**config.mk**
```make
export PLATFORM = asap7
export DESIGN_NAME = rr_hazard_unit_flat
export DESIGN_NICKNAME = d
export VERILOG_FILES = /design/src/rtl/rr_hazard_unit_pkg.sv /design/src/rtl/rr_hazard_unit_if.sv /design/src/rtl/rr_hazard_unit_hz_stage_entry.sv /design/src/rtl/rr_hazard_unit.sv /design/src/flat_wrapper.sv
export SDC_FILE = /design/constraint.sdc
export NUM_CORES = 1
export LEC_CHECK = 0
export BUFFER_PORTS_ARGS = -buffer_cell BUFx2_ASAP7_75t_R
export CORE_MARGIN = 2
export CORE_UTILIZATION = 45
export CORNER = BC
export DETAILED_ROUTE_END_ITERATION = 6
export MAX_ROUTING_LAYER = M5
export PLACE_DENSITY = 0.78
export SYNTH_ARGS = -nofsm -noshare
export SYNTH_HDL_FRONTEND = slang
export SYNTH_SLANG_ARGS = --single-unit
```
**constraint.sdc**
```tcl
# times in ps, capacitances in fF
create_clock -name clk -period 194 [get_ports clk]
set_input_delay 19.4 -clock clk [delete_from_list [all_inputs] [get_ports clk]]
set_output_delay 19.4 -clock clk [all_outputs]
set_load 0.5 [all_outputs]
```
**src/rtl/rr_hazard_unit_pkg.sv**
```systemverilog
// Shared pipeline definitions for the RR-stage hazard unit: rr_ctrl bit
// positions, register index width and the in-flight entry record.
package rr_hazard_unit_pkg;

    localparam int unsigned IDX_W  = 3;
    localparam int unsigned CTRL_W = 7;
    localparam int unsigned CNT_W  = 16;

    // rr_ctrl bit positions; bits 6:4 carry nothing the hazard unit needs
    localparam int unsigned CTRL_WR   = 0;
    localparam int unsigned CTRL_RD1  = 1;
    localparam int unsigned CTRL_RD2  = 2;
    localparam int unsigned CTRL_LOAD = 3;

    typedef struct packed {
        logic             valid;
        logic             wr;
        logic             load;
        logic [IDX_W-1:0] dst;
    } hz_entry_t;

endpackage

```
**src/rtl/rr_hazard_unit_if.sv**
```systemverilog
// RR-stage hazard interface: the RR stage (master) presents the decoded
// instruction and flush; the hazard unit (slave) returns stall and debug state.
interface rr_hazard_unit_if #(
    parameter int unsigned DEPTH = 3,
    parameter int unsigned IDX_W = 3
);
    logic                                   flush;
    logic                                   rr_valid;
    logic [IDX_W-1:0]                       rr_src1_idx;
    logic [IDX_W-1:0]                       rr_src2_idx;
    logic [rr_hazard_unit_pkg::CTRL_W-1:0]  rr_ctrl;
    logic                                   stall;
    logic [rr_hazard_unit_pkg::CNT_W-1:0]   stall_count;
    logic [DEPTH-1:0]                       inflight_valid;

    modport master (
        output flush, rr_valid, rr_src1_idx, rr_src2_idx, rr_ctrl,
        input  stall, stall_count, inflight_valid
    );

    modport slave (
        input  flush, rr_valid, rr_src1_idx, rr_src2_idx, rr_ctrl,
        output stall, stall_count, inflight_valid
    );
endinterface

```
**src/rtl/rr_hazard_unit_hz_stage_entry.sv**
```systemverilog
// One in-flight pipe entry: the entry register plus the comparator that
// reports a RAW match of its destination against the RR source operands.
module hz_stage_entry
    import rr_hazard_unit_pkg::*;
#(
    parameter int unsigned IDX_W = rr_hazard_unit_pkg::IDX_W
) (
    input  logic             clk,
    input  logic             rst,
    input  hz_entry_t        ent_d_i,
    input  logic [IDX_W-1:0] src1_idx_i,
    input  logic [IDX_W-1:0] src2_idx_i,
    input  logic             rd1_i,
    input  logic             rd2_i,
    output hz_entry_t        ent_q_o,
    output logic             match_o
);

    hz_entry_t ent_q;

    // Entry register, synchronously cleared like the other pipeline registers
    always_ff @(posedge clk) begin
        if (rst) begin
            ent_q <= '0;
        end else begin
            ent_q <= ent_d_i;
        end
    end

    // A valid writer whose destination is a source the RR instruction reads
    always_comb begin
        match_o = ent_q.valid & ent_q.wr &
                  ((rd1_i & (ent_q.dst == src1_idx_i)) |
                   (rd2_i & (ent_q.dst == src2_idx_i)));
    end

    assign ent_q_o = ent_q;

endmodule

```
**src/rtl/rr_hazard_unit.sv**
```systemverilog
// RR-stage RAW hazard detector. Tracks DEPTH in-flight instructions (EX..WB)
// and stalls the RR instruction while any of them still owes it a register.
// Optional feature: define RR_HAZARD_FORWARD_EN to assume full bypassing, so
// only a load sitting in EX (load-use) causes a stall.
module rr_hazard_unit
    import rr_hazard_unit_pkg::*;
#(
    parameter int unsigned DEPTH = 3,
    parameter int unsigned IDX_W = rr_hazard_unit_pkg::IDX_W
) (
    input  logic          clk,
    input  logic          rst,
    rr_hazard_unit_if.slave bus
);

    hz_entry_t        ent_d [DEPTH];
    hz_entry_t        ent_q [DEPTH];
    hz_entry_t        ent0_d;
    logic [DEPTH-1:0] match;
    logic [DEPTH-1:0] occ;
    logic             qual;
    logic             stall;
    logic [CNT_W-1:0] cnt_d, cnt_q;
    logic             unused_bits;

    // RR instruction entering EX; a stall or flush turns it into a bubble
    assign ent0_d = '{valid: bus.rr_valid & ~stall & ~bus.flush,
                      wr:    bus.rr_ctrl[CTRL_WR],
                      load:  bus.rr_ctrl[CTRL_LOAD],
                      dst:   bus.rr_src1_idx};

    for (genvar k = 0; k < DEPTH; k++) begin : g_stage
        if (k == 0) begin : g_head
            assign ent_d[k] = ent0_d;
        end else begin : g_body
            assign ent_d[k] = ent_q[k-1];
        end

        hz_stage_entry #(
            .IDX_W (IDX_W)
        ) u_entry (
            .clk        (clk),
            .rst        (rst),
            .ent_d_i    (ent_d[k]),
            .src1_idx_i (bus.rr_src1_idx),
            .src2_idx_i (bus.rr_src2_idx),
            .rd1_i      (bus.rr_ctrl[CTRL_RD1]),
            .rd2_i      (bus.rr_ctrl[CTRL_RD2]),
            .ent_q_o    (ent_q[k]),
            .match_o    (match[k])
        );
    end

`ifdef RR_HAZARD_FORWARD_EN
    // Later stages are bypassed; a load in EX has no data to forward yet
    assign qual = match[0] & ent_q[0].load;
`else
    // No bypass: every stage up to WB holds back the read
    assign qual = |match;
`endif

    // Combinational stall; reset and flush both suppress it
    always_comb begin
        stall = bus.rr_valid & ~bus.flush & ~rst & qual;
    end

    // Per-stage occupancy for debug
    always_comb begin
        occ = '0;
        for (int k = 0; k < DEPTH; k++) begin
            occ[k] = ent_q[k].valid;
        end
    end

    // Saturating stall counter next state
    always_comb begin
        cnt_d = cnt_q;
        if (stall && (cnt_q != '1)) begin
            cnt_d = cnt_q + 1'b1;
        end
    end

    // Stall counter register
    always_ff @(posedge clk) begin
        if (rst) begin
            cnt_q <= '0;
        end else begin
            cnt_q <= cnt_d;
        end
    end

    assign bus.stall          = stall;
    assign bus.stall_count    = cnt_q;
    assign bus.inflight_valid = occ;

    assign unused_bits = ^{bus.rr_ctrl[CTRL_W-1:4], ent_q[DEPTH-1], match};

endmodule

```
**src/flat_wrapper.sv**
```systemverilog
// flat-port wrapper written by rule: the top's interface ports become plain ports
module rr_hazard_unit_flat import rr_hazard_unit_pkg::*;
#(
    parameter int unsigned DEPTH = 3,
    parameter int unsigned IDX_W = rr_hazard_unit_pkg::IDX_W
)
  (clk, rst, bus_flush, bus_rr_valid, bus_rr_src1_idx, bus_rr_src2_idx, bus_rr_ctrl, bus_stall, bus_stall_count, bus_inflight_valid);
  rr_hazard_unit_if #(.DEPTH(DEPTH), .IDX_W(IDX_W)) bus_i ();
  input  logic clk;
  input  logic rst;
  input wire logic [$bits(bus_i.flush)-1:0] bus_flush;
  input wire logic [$bits(bus_i.rr_valid)-1:0] bus_rr_valid;
  input wire logic [$bits(bus_i.rr_src1_idx)-1:0] bus_rr_src1_idx;
  input wire logic [$bits(bus_i.rr_src2_idx)-1:0] bus_rr_src2_idx;
  input wire logic [$bits(bus_i.rr_ctrl)-1:0] bus_rr_ctrl;
  output wire logic [$bits(bus_i.stall)-1:0] bus_stall;
  output wire logic [$bits(bus_i.stall_count)-1:0] bus_stall_count;
  output wire logic [$bits(bus_i.inflight_valid)-1:0] bus_inflight_valid;
  assign bus_i.flush = bus_flush;
  assign bus_i.rr_valid = bus_rr_valid;
  assign bus_i.rr_src1_idx = bus_rr_src1_idx;
  assign bus_i.rr_src2_idx = bus_rr_src2_idx;
  assign bus_i.rr_ctrl = bus_rr_ctrl;
  assign bus_stall = bus_i.stall;
  assign bus_stall_count = bus_i.stall_count;
  assign bus_inflight_valid = bus_i.inflight_valid;
  rr_hazard_unit #(.DEPTH(DEPTH), .IDX_W(IDX_W)) u_core (.clk(clk), .rst(rst), .bus(bus_i));
endmodule
```
# Yosys cells after proc, flatten, opt, wreduce, memory -nomap -nowiden
# Index checks and enable logic that the tools add are counted.
# classes
addsub	1
mul	0
div_mod_pow	0
n_lt_le_gt_ge	0
eq_ne	7
n_shift	0
n_mux	0
n_bitwise	23
reduce_logical	2
# ops
op	count
== test 3 bit	6
bitwise AND 1 bit	17
adder 16 x 1 -> 16 bit (second input constant)	1
!= test 16 bit (second input constant)	1
inverter 1 bit	3
bitwise OR 1 bit	3
OR reduction 3 bit	1
logical AND 1 bit	1
# totals
register_bits	31
latchBits	0
mem_bits_rw	0
romBits	0
in_bits	17
out_inout_bits	20
elab_cells	43
memories	0

# Logic depth before layout (Yosys ltp)
# Gate-level depths: netlist of the first run.
# depth
depth_word	9
mapped_depth	8
mapped_depth_nobuf	7

# By module
# From an unflattened synthesis of the first run, not the netlist that was laid out.
# hier_totals
hier_cells	183
hier_area_um2	24.378
# modules_own_cells
module	instances	cells_per_inst	area_each_um2	seq_area_each_um2
rr_hazard_unit	1	99	12.699	4.666
hz_stage_entry	3	28	3.893	1.750

# Worst setup path before layout of the first run
# No wires, ideal clock.
# synth_path
path_kind	flip-flop to flip-flop
start	register u_core.cnt_q[0], in the netlist u_core.bus.stall_count[0]
end	register u_core.cnt_q[14], in the netlist u_core.bus.stall_count[14]
setup_time_ps	15.2
arrival_time_ps	193.8
required_time_ps	178.8
path_slack_ps	-15.0
stages_incl_launch_ff	7
path_buffers	0
period_less_slack_ps	209.0
cell_sequence	DFFHQNx1 OR4x2 OR4x2 OR2x2 OR3x1 OAI21x1 OA211x2
# synth_via
elab_chain_len	2
word_cells_on_any_way	3
cone_classes	add/sub (1); eq/ne (1); reduce/logical (1)
# synth_rtl
item	line_no	text
start, declared	rr_hazard_unit.sv:23	logic [CNT_W-1:0] cnt_d, cnt_q;
start signal, assigned	rr_hazard_unit.sv:88	cnt_q <= cnt_d;
parallel branches: the longest is 2 deep, another holds adder 16 x 1 -> 16 bit	-	
# Parallel ways; which one is timed is not known.
# A chain may end at the register's enable or synchronous reset.

# Worst setup path in the final report of the first run
# layout_path
start	register u_core.g_stage[0].u_entry.ent_q_o[0] (netlist name)
end	output port bus_stall
# layout_via
elab_chain_len	6
word_cells_on_any_way	8
cone_classes	eq/ne (2); bitwise (5); reduce/logical (1)
# layout_rtl
item	line_no	text
== test 3 bit (on tied branches)	rr_hazard_unit_hz_stage_entry.sv:33, rr_hazard_unit_hz_stage_entry.sv:34	
bitwise AND 1 bit (on tied branches)	rr_hazard_unit_hz_stage_entry.sv:33, rr_hazard_unit_hz_stage_entry.sv:34	
bitwise OR 1 bit *	rr_hazard_unit_hz_stage_entry.sv:33	((rd1_i & (ent_q.dst == src1_idx_i)) |
bitwise AND 1 bit *	rr_hazard_unit_hz_stage_entry.sv:32	match_o = ent_q.valid & ent_q.wr &
OR reduction 3 bit *	rr_hazard_unit.sv:59	assign qual = |match;
bitwise AND 1 bit *	rr_hazard_unit.sv:64	stall = bus.rr_valid & ~bus.flush & ~rst & qual;
end, declared	flat_wrapper.sv:16	output wire logic [$bits(bus_i.stall)-1:0] bus_stall;
# Every way passes the cells marked *; elsewhere a longest branch is shown, timed or not.

==> results_dict.tcl, run 1 <==
set metrics [dict create \
    first_global_vias 1764 \
    nFillCells 277 \
    drt-total-wl_um 482 \
    floorplan.initialDensity_pct 47.8 \
    area.growth.synth_to_final_pct 29.7 \
    timing.max_slew.rel_slack_pct 84.9 \
    core-area_um2 51.6 \
    wl_per_cell_um 1.58 \
    std_cell_rows 26 \
    timing.critical_path.cells "XOR2x2 > AND4x1 > OAI21x1 > AO31x2 > INVx2 > BUFx3" \
    grt_residual_overflow 0 \
    clock_pin_transition_on_the_worst_setup_and_hold_timing_paths_ps 23 \
    final_hold_viol_count 0 \
    finalSetupTns_ps -37.0 \
    ys_dominant_reg_cell "DFFHQNx1_ASAP7_75t_R" \
    global_route.usage.total_pct 5.83 \
    pwr_density_nw_per_um2 14000 \
    drv.max_cap_violation_count 0 \
    slowest_delay_ps 46 \
    chipWidth_um 11.4 \
    finalClockSkew_ps 3.58 \
    dp_worst_setup_slack_ps -6.37 \
    setup_violations 7 \
    mostFrequentLayoutCells "41 x BUFx2_ASAP7_75t_R, 32 x BUFx3_ASAP7_75t_R, 31 x DFFHQNx1_ASAP7_75t_R, 21 x INVx1_ASAP7_75t_R, 19 x NOR2x1_ASAP7_75t_R" \
    critPathArrivalTime_ps 186 \
    r2r_setup_slack_ps -7 \
    post_route_cells_drive_above_1_share_pct 50.8 \
    ctsHtreeMaxLevel 2 \
    synth_async_sr_flop_share_pct 0 \
    cp_slowest_cell "DFFHQNx1_ASAP7_75t_R" \
    cts_root_buf "BUFx2_ASAP7_75t_R" \
    syn_nets 202 \
    ys_seq_elements 31 \
    tritoncts_num_sinks 31 \
    grt_first_pass_wirelength_um 769 \
    power.ir.vdd_worst_uv 2640 \
    place.port_buffers 32 \
    setup_repair_after_global_routing_missed_its_margin "true" \
    yosysUniqueCellTypes 27 \
    drc_markers 0 \
    dr_vias_cell 6.08 \
    dp.final_hpwl_um 388 \
    place.gp.congestion 0.585 \
    finalWorstPathRequiredPeriod_ps 206 \
    synth_area_per_cell_um2 0.133 \
    tritoncts.num_buffers 5 \
    synthesis.area_um2 24.7 \
    number_of_pins_with_negative_max_slew_slack_in_the_final_report 0 \
    cellLeakagePower_nw 22.8 \
    outcome "complete, but fails checks" \
    clockBufferDepth 2 \
    synth.yosys.seq_area_share_pct 36.6 \
    max_slew.worst_pin.slew_ps 48.2 \
    route.antenna.remaining_nets 0 \
    fmax_mhz 4860 \
    cp-end-kind "output port" \
    insertion_delay_ps 37 \
    detail_route.iter0.violations 29 \
    first_pass_iters 2 \
    n_antenna_cell 0 \
    critical_path.max_fanout 3 \
    violated_checks "setup timing" \
    design.final.nets 270 \
    min_period_over_period_pct 106 \
    fp.dieH_um 11.4 \
    hold_path.class "in2reg" \
    most_common_cell_after_layout_fill_and_taps_aside "BUFx2_ASAP7_75t_R" \
    critPathRequiredTime_ps 175 \
    design.die.area_um2 130 \
    io_pins 37 \
    total_number_of_vias 1860 \
    ys.warnings.count 1 \
    startpoint_type "flop" \
    worst_slack_ps -11.9 \
    cts_tree "done" \
    timing.setup.critical_path_class "reg2out" \
    post_synth_inst_count 185 \
    grt_max_degree 17 \
]
[Yosys cell counts, drive strengths merged, types with 3 or more instances]
library cell	number	share of area [%]
OR5	5	2.4
XOR2	18	12
DFFHQN	31	37
AND3	7	2.5
OA211	7	3.3
INV	22	3.9
NOR2	20	7.3
OAI21	13	6.1
BUF	10	3.3
OR2	6	2.4
AND2	6	2.1
AND4	7	2.9
OR4	9	4.0
OA21	3	1.2
OR3	9	3.2
[path summary, 6_finish.rpt]
path,start,end,cells past startpoint
min reg2reg,u_core.g_stage[1].u_entry.ent_q_o[4],u_core.g_stage[2].u_entry.ent_q_o[4],1
max,u_core.g_stage[0].u_entry.ent_q_o[0],bus_stall,6
min,bus_rr_ctrl[0],u_core.g_stage[0].u_entry.ent_q_o[4],3
max reg2reg,u_core.bus.stall_count[7],u_core.bus.stall_count[15],6
[layer usage]
layer  part of all wire [%]  global-route usage (%)  vias up  routed length (um)
M4                      9.5                    2.15       24                  46
M2                       39                    9.39      980                 190
M3                       47                    8.57       89                 225
M6                        0                       -        0                   0
M1                        -                       -      767                   -
M5                      3.9                    1.81        0                  19
M7                        0                       -        -                   0
[power breakdown]
group          switching, mW  internal [mW]  leakage [nW]
logic                 0.0211         0.0327          17.3
registers            0.00426          0.243          5.08
clock network         0.0826         0.0658         0.435
[repair_timing]
| item | in CTS | in global routing |
|---|---|---|
| setup endpoints to repair | 7 | 15 |
| endpoints found under the hold margin | 3 | 1 |
| hold buffers | 3 | 1 |
| gates cloned | 1 | 0 |
| resized for setup | 2 | 1 |
| setup buffers | 4 | 1 |
| pin swaps | 8 | 7 |
[final cells by class]
cell class / count / area (um^2) / area share [%]
repair buffers: 70 / 5.79 / 18.1
multi-input cells: 123 / 14.0 / 43.8
flip-flops and latches: 31 / 9.04 / 28.2
well taps: 52 / 1.52 / 4.74
inverters: 22 / 0.977 / 3.05
clock buffers: 8 / 0.671 / 2.10
[state kept, by name (all words and copies together), names as in the netlist]
| signal | count |
|---|---|
| u_core.g_stage.u_entry.ent_q_o | 15 |
| u_core.bus.stall_count | 16 |
[through the flow]
stage	util (%)	cell area, um^2	hold WS (ps)	total power [mW]	cells
floorplan	-	24.7	21.6	0.293	185
global placement	59.3	30.6	33.4	0.308	289
detailed placement	59.3	30.6	33.6	0.309	289
CTS	61.9	31.9	0.389	0.450	305
global route	62.1	32.0	1.45	0.460	306
finish	62.1	32.0	3.13	0.449	306
[worst max-delay path, delay by kind of cell, from the launching register on]
family | cells | cell delay [ps]
AOI/OAI and AO/OA | 2 | 30
xor gates and xnor gates | 1 | 27
buffers and inverters | 2 | 18
DFF | 1 | 46
and+or+nand+nor | 1 | 27
[kinds of logic (layout without fill, tap and decap cells)]
logic type             count (synthesis)  in the layout  share of synthesized area (%)
AND/OR/NAND/NOR                       73             74                           28.7
buffers and inverters                 32            100                           7.21
AO/OA/AOI/OAI                         31             31                           15.7
flip-flops                            31             31                           36.6
XOR/XNOR                              18             18                           11.7
Note: power is estimated with default switching activity, not from simulation.
==> run 2, diff against run 1 <==
--- a/config.mk
+++ b/config.mk
@@ -12,6 +12,7 @@
 export DETAILED_ROUTE_END_ITERATION = 6
 export MAX_ROUTING_LAYER = M5
 export PLACE_DENSITY = 0.78
+export REMOVE_ABC_BUFFERS = 1
 export SYNTH_ARGS = -nofsm -noshare
 export SYNTH_HDL_FRONTEND = slang
 export SYNTH_SLANG_ARGS = --single-unit
==> run 2 against run 1 <==
- the run still ends with setup timing unresolved
- final cell count up 0.98%
- global-route usage increased by 0.24 points
- core utilization rose by 0.54 points
- cell area grew 0.87%
- clock skew decreased by 0.27 ps
- clock power is 20% lower
- sequential power is essentially flat
- worst hold slack worse by 1.8 ps
- sequential share of layout area down 0.24 points
- flip-flop and latch count did not move
- first-iteration DRC count grew 55%
- die area did not move
==> results_dict.tcl, run 2 (synthesis gave the netlist of run 1 again) <==
set metrics [dict create \
    most_common_cell_after_layout_fill_and_taps_aside "BUFx2_ASAP7_75t_R" \
    grt_max_degree 17 \
    violated_checks "setup timing" \
    chipWidth_um 11.4 \
    drc_markers 0 \
    global_route.usage.total_pct 6.07 \
    area.growth.synth_to_final_pct 30.9 \
    fp.dieH_um 11.4 \
    fmax_mhz 4850 \
    finalWorstPathRequiredPeriod_ps 206 \
    detail_route.iter0.violations 45 \
    mostFrequentLayoutCells "40 x BUFx2_ASAP7_75t_R, 37 x BUFx3_ASAP7_75t_R, 31 x DFFHQNx1_ASAP7_75t_R, 21 x INVx1_ASAP7_75t_R, 19 x NOR2x1_ASAP7_75t_R" \
    first_global_vias 1860 \
    first_pass_iters 4 \
    hold_path.class "in2reg" \
    netSwitchingPower_mw 0.103 \
    route.antenna.remaining_nets 0 \
    tritoncts.num_buffers 5 \
    startpoint_type "flop" \
    seqPwrFrac_pct 58.8 \
    number_of_pins_with_negative_max_slew_slack_in_the_final_report 0 \
    design.die.area_um2 130 \
    p_int_mw 0.317 \
    clockBufferDepth 2 \
    power.ir.vdd_worst_uv 2950 \
    grt_residual_overflow 0 \
    ctsHtreeMaxLevel 2 \
    wl_per_cell_um 1.60 \
    timing.max_slew.rel_slack_pct 84.8 \
    critPathRequiredTime_ps 175 \
    n_antenna_cell 0 \
    slowest_delay_ps 47 \
    timing.setup.critical_path_class "reg2out" \
    m2_routed_length_um 189 \
    timing.critical_path.cells "XOR2x2 > AND4x1 > OAI21x1 > AO31x2 > INVx2 > BUFx3" \
    place.gp.congestion 0.608 \
    setup_violations 11 \
    outcome "complete, but fails checks" \
    cts_root_buf "BUFx2_ASAP7_75t_R" \
    drv.max_cap_violation_count 0 \
    cp_slowest_cell "DFFHQNx1_ASAP7_75t_R" \
    design.final.nets 275 \
    sw_frac_of_total_pct 24.6 \
    tritoncts_num_sinks 31 \
    cp-end-kind "output port" \
    cts_tree "done" \
    regArea_um2 9.04 \
    core-area_um2 51.6 \
    drt-total-wl_um 495 \
    max_slew.worst_pin.slew_ps 48.8 \
    largest_reg_flops 16 \
    worst_slack_ps -12.2 \
    nFillCells 293 \
    io_pins 37 \
    critical_path.max_fanout 3 \
    place.port_buffers 32 \
    cellLeakagePower_nw 23.6 \
    dp.final_hpwl_um 400 \
    pwr_density_nw_per_um2 13000 \
    power_frac_comb_pct 12.9 \
    total_number_of_vias 1932 \
    final_hold_viol_count 0 \
    finalClockSkew_ps 3.31 \
    dr_vias_cell 6.25 \
    multiInputGateArea_um2 14.0 \
    wl_m4_um 49 \
    floorplan.initialDensity_pct 47.8 \
    critPathArrivalTime_ps 187 \
    insertion_delay_ps 37 \
    clock_pin_transition_on_the_worst_setup_and_hold_timing_paths_ps 20 \
    setup_repair_after_global_routing_missed_its_margin "true" \
    dp_worst_setup_slack_ps -6.84 \
    pwr-share-clk_pct 28.4 \
    grt_first_pass_wirelength_um 805 \
    fin_cells 309 \
    numPlacedInstances 291 \
    std_cell_rows 26 \
    min_period_over_period_pct 106 \
    post_route_cells_drive_above_1_share_pct 51.4 \
    dr_wl_m3_um 238 \
]
## run 2: cell types whose count changed in the layout (fill, tap and decap cells not counted), sizes merged
| cell | before | now |
|---|---|---|
| BUF | 78 | 81 |
## run 2: worst paths after layout
path                                             start                              endpoint  slack (ps)  cells after the start
setup / recovery  u_core.g_stage[0].u_entry.ent_q_o[0]                             bus_stall         -12                      6
hold / removal                      bus_rr_src1_idx[2]  u_core.g_stage[0].u_entry.ent_q_o[2]           1                      2
setup reg to reg  u_core.g_stage[0].u_entry.ent_q_o[0]             u_core.bus.stall_count[1]          -6                      8
hold reg to reg   u_core.g_stage[1].u_entry.ent_q_o[4]  u_core.g_stage[2].u_entry.ent_q_o[4]          37                      1
## run 2: cell type report
| class | instances | area share (%) |
|---|---|---|
| Timing Repair Buffer | 75 | 19.5 |
| Multi-Input combinational cell | 123 | 43.4 |
| Sequential cell | 31 | 28.0 |
| Inverter | 22 | 3.03 |
| Tap cell | 52 | 4.70 |
| Clock buffer | 6 | 1.36 |
## run 2: critical path, delay by kind of cell, from the launching register on
family	cells	cell delay [ps]
compound gates	2	30
flops	1	47
buf+inv	2	18
simple gates	1	26
xor+xnor	1	27
## run 2: layer usage
layer | up-vias | global-route usage (%) | share of wire [%]
M1 | 775 | - | -
M6 | 0 | - | 0
M4 | 28 | 2.15 | 9.9
M2 | 1019 | 9.60 | 38
M3 | 110 | 9.46 | 48
M7 | - | - | 0
M5 | 0 | 1.44 | 3.4
## run 2: power by group through the flow
stage                     clock (mW)  combinational, mW  sequential, mW
after floorplan                    0             0.0307           0.257
after global placement             0             0.0521           0.257
after detailed placement           0             0.0524           0.257
after CTS                      0.119             0.0540           0.248
after global routing           0.127             0.0566           0.248
final                          0.119             0.0541           0.247
## run 2: what timing repair did
item | in CTS | in global routing
endpoints found under the setup margin | 7 | 17
setup buffers | 5 | 3
gates cloned | 1 | 0
hold endpoints to repair | 2 | 1
gates resized for setup | 3 | 4
pin swaps | 11 | 9
hold buffers | 2 | 1
## run 2: stage by stage
stage	hold slack, ps	area (um^2)	util, %	TNS [ps]	power, mW
floorplan	14.1	23.9	-	-255	0.287
global placement	33.3	30.6	59.3	-16.8	0.309
detailed placement	33.5	30.6	59.3	-30.6	0.309
CTS	0.527	31.8	61.6	-55.3	0.421
global route	0.397	32.3	62.6	-107	0.432
finish	1.36	32.3	62.6	-49.1	0.421
==> run 3, diff against run 2 <==
--- a/config.mk
+++ b/config.mk
@@ -10,7 +10,6 @@
 export CORE_UTILIZATION = 45
 export CORNER = BC
 export DETAILED_ROUTE_END_ITERATION = 6
-export MAX_ROUTING_LAYER = M5
 export PLACE_DENSITY = 0.78
 export REMOVE_ABC_BUFFERS = 1
 export SYNTH_ARGS = -nofsm -noshare
==> run 3 against run 2 <==
- largest cell class unchanged
- the flow still finishes with violations (setup timing)
- worst setup slack better by 0.92 ps
- count of clock-buffer cells in the layout is 2 higher
- combinational power hardly changed
- core utilization rose by 0.085 points
- cell area rose by 0.14%
==> results_dict.tcl, run 3 (synthesis gave the netlist of run 1 again) <==
set metrics [dict create \
    io_pins 37 \
    setup_violations 13 \
    place.gp.congestion 0.543 \
    top_usage_layer "M2" \
    r2r_setup_slack_ps -10 \
    setup_repair_after_global_routing_missed_its_margin "true" \
    post_route_cells_drive_above_1_share_pct 51.0 \
    cts_root_buf "BUFx2_ASAP7_75t_R" \
    tritoncts_num_sinks 31 \
    design.die.area_um2 130 \
    nFillCells 282 \
    first_global_vias 1776 \
    clock_pin_transition_on_the_worst_setup_and_hold_timing_paths_ps 22 \
    core-area_um2 51.6 \
    area.growth.synth_to_final_pct 31.0 \
    place.port_buffers 32 \
    startpoint_type "flop" \
    cp-end-kind "output port" \
    routing_usage_on_m4_pct 1.76 \
    fin_cells 309 \
    power.ir.vdd_worst_uv 4630 \
    grt_max_degree 17 \
    cp.buffers_inverters 2 \
    std_cell_rows 26 \
    drc_markers 0 \
    cts_tree "done" \
    critical_register_to_register_path_endpoint "u_core.bus.stall_count[12]" \
    timing.hold.worst_path_depth 3 \
    detail_route.iter0.violations 28 \
    wl_per_cell_um 1.60 \
    timing.setup.critical_path_class "reg2out" \
    drt-total-wl_um 493 \
    number_of_pins_with_negative_max_slew_slack_in_the_final_report 0 \
    critical-path-top-delay-family "flip-flops" \
    fp.dieH_um 11.4 \
    cellLeakagePower_nw 23.5 \
    timing.critical_path.cells "XOR2x2 > AND4x1 > OAI21x1 > AO31x2 > INVx2 > BUFx3" \
    largest_reg_flops 16 \
    first_pass_iters 2 \
    grt_residual_overflow 0 \
    pwr_density_nw_per_um2 13900 \
    worst_slack_ps -11.3 \
    chipWidth_um 11.4 \
    violated_checks "setup timing" \
    n_antenna_cell 0 \
    cp_slowest_cell "DFFHQNx1_ASAP7_75t_R" \
    fmax_mhz 4870 \
    tritoncts.num_buffers 5 \
    global_routing_m3_resource_utilization_pct 9.33 \
    finalWorstPathRequiredPeriod_ps 205 \
    mostFrequentLayoutCells "41 x BUFx2_ASAP7_75t_R, 34 x BUFx3_ASAP7_75t_R, 31 x DFFHQNx1_ASAP7_75t_R, 21 x INVx1_ASAP7_75t_R, 20 x NOR2x1_ASAP7_75t_R" \
    regToRegStartpoint "u_core.bus.stall_count[0]" \
    crit_path_end "bus_stall" \
    design.final.nets 273 \
    floorplan.initialDensity_pct 47.8 \
    insertion_delay_ps 37 \
    finalClockSkew_ps 3.65 \
    drv.max_cap_violation_count 0 \
    dp.final_hpwl_um 391 \
    outcome "complete, but fails checks" \
    total_number_of_vias 1880 \
    max_slew.worst_pin.slew_ps 49.1 \
    startpoint "u_core.g_stage[0].u_entry.ent_q_o[0]" \
    critical_path.max_fanout 3 \
    ctsHtreeMaxLevel 2 \
    route.antenna.remaining_nets 0 \
    final_hold_viol_count 0 \
    critPathRequiredTime_ps 175 \
    timing.max_slew.rel_slack_pct 84.7 \
    grtUsagem2_pct 9.84 \
    path_depth 6 \
    finalSetupTns_ps -64.8 \
    critPathArrivalTime_ps 186 \
    hold_path.class "in2reg" \
    most_common_cell_after_layout_fill_and_taps_aside "BUFx2_ASAP7_75t_R" \
    min_period_over_period_pct 106 \
    number_of_cells_on_the_worst_reg_to_reg_path 7 \
    dr_vias_cell 6.08 \
    regArea_um2 9.04 \
    multiInputGateArea_um2 14.0 \
    global_route.usage.total_pct 4.61 \
    grt_first_pass_wirelength_um 795 \
    numPlacedInstances 291 \
    clockBufferDepth 2 \
    slowest_delay_ps 47 \
]
[run 3: cell types whose count changed in the layout (fill, tap and decap cells not counted)]
| cell | before | now |
|---|---|---|
| OR2x6_ASAP7_75t_R | 0 | 1 |
| NOR2x2_ASAP7_75t_R | 2 | 1 |
| BUFx2_ASAP7_75t_R | 40 | 41 |
| OR2x4_ASAP7_75t_R | 2 | 1 |
| BUFx4f_ASAP7_75t_R | 0 | 2 |
| BUFx3_ASAP7_75t_R | 37 | 34 |
| NOR2x1_ASAP7_75t_R | 19 | 20 |
[run 3: worst min-delay path by stage]
stage,startpoint,end,slack (ps)
after detailed placement,bus_rr_ctrl[0],u_core.g_stage[0].u_entry.ent_q_o[4],33
after CTS,bus_rr_src1_idx[2],u_core.g_stage[0].u_entry.ent_q_o[2],0.3
final,bus_rr_ctrl[0],u_core.g_stage[0].u_entry.ent_q_o[4],5
after global placement,bus_rr_ctrl[0],u_core.g_stage[0].u_entry.ent_q_o[4],33
after floorplan,rst,u_core.bus.stall_count[10],14
after global routing,bus_rr_ctrl[0],u_core.g_stage[0].u_entry.ent_q_o[4],4
[run 3: metal layers]
layer	vias to the layer above	wire, um
M3	96	239
M5	0	13
M4	21	45
M1	773	-
M6	0	0
M2	990	195
M7	-	0
[run 3: layout make-up]
cell class | count | area share, %
well taps | 52 | 4.69
clock buffers | 8 | 2.07
flip-flops and latches | 31 | 28.0
multi-input cells | 123 | 43.3
inverters | 22 | 3.02
repair buffers | 73 | 18.9
[run 3: repair_timing]
item	4_1_cts	5_1_grt
hold endpoints to repair	1	3
setup buffers	2	3
setup endpoints to repair	6	17
pin swaps	11	10
cloned	1	0
resized for setup	3	3
hold buffers	1	3
[run 3: metrics by stage]
step                      hold slack [ps]  instance area [um^2]  power [mW]  setup WS [ps]  utilization [%]
after detailed placement             33.4                  30.6       0.309          -6.29             59.3
final                                4.69                  32.3       0.451          -11.3             62.7
after global placement               33.3                  30.6       0.309          -5.67             59.3
after global routing                 3.59                  32.3       0.462          -16.8             62.7
after floorplan                      14.1                  23.9       0.287          -25.6                -
after CTS                           0.274                  31.7       0.450          -13.8             61.4
[run 3: report_power, final]
part,internal (mW),switching [mW]
Combinational,0.0331,0.0213
Sequential,0.243,0.00429
Clock,0.0659,0.0833
Total,0.342,0.109
[run 3: worst min-delay path: stages]
cell	delay (ps)
BUFx2_ASAP7_75t_R	10
BUFx2_ASAP7_75t_R	12
AND2x2_ASAP7_75t_R	12
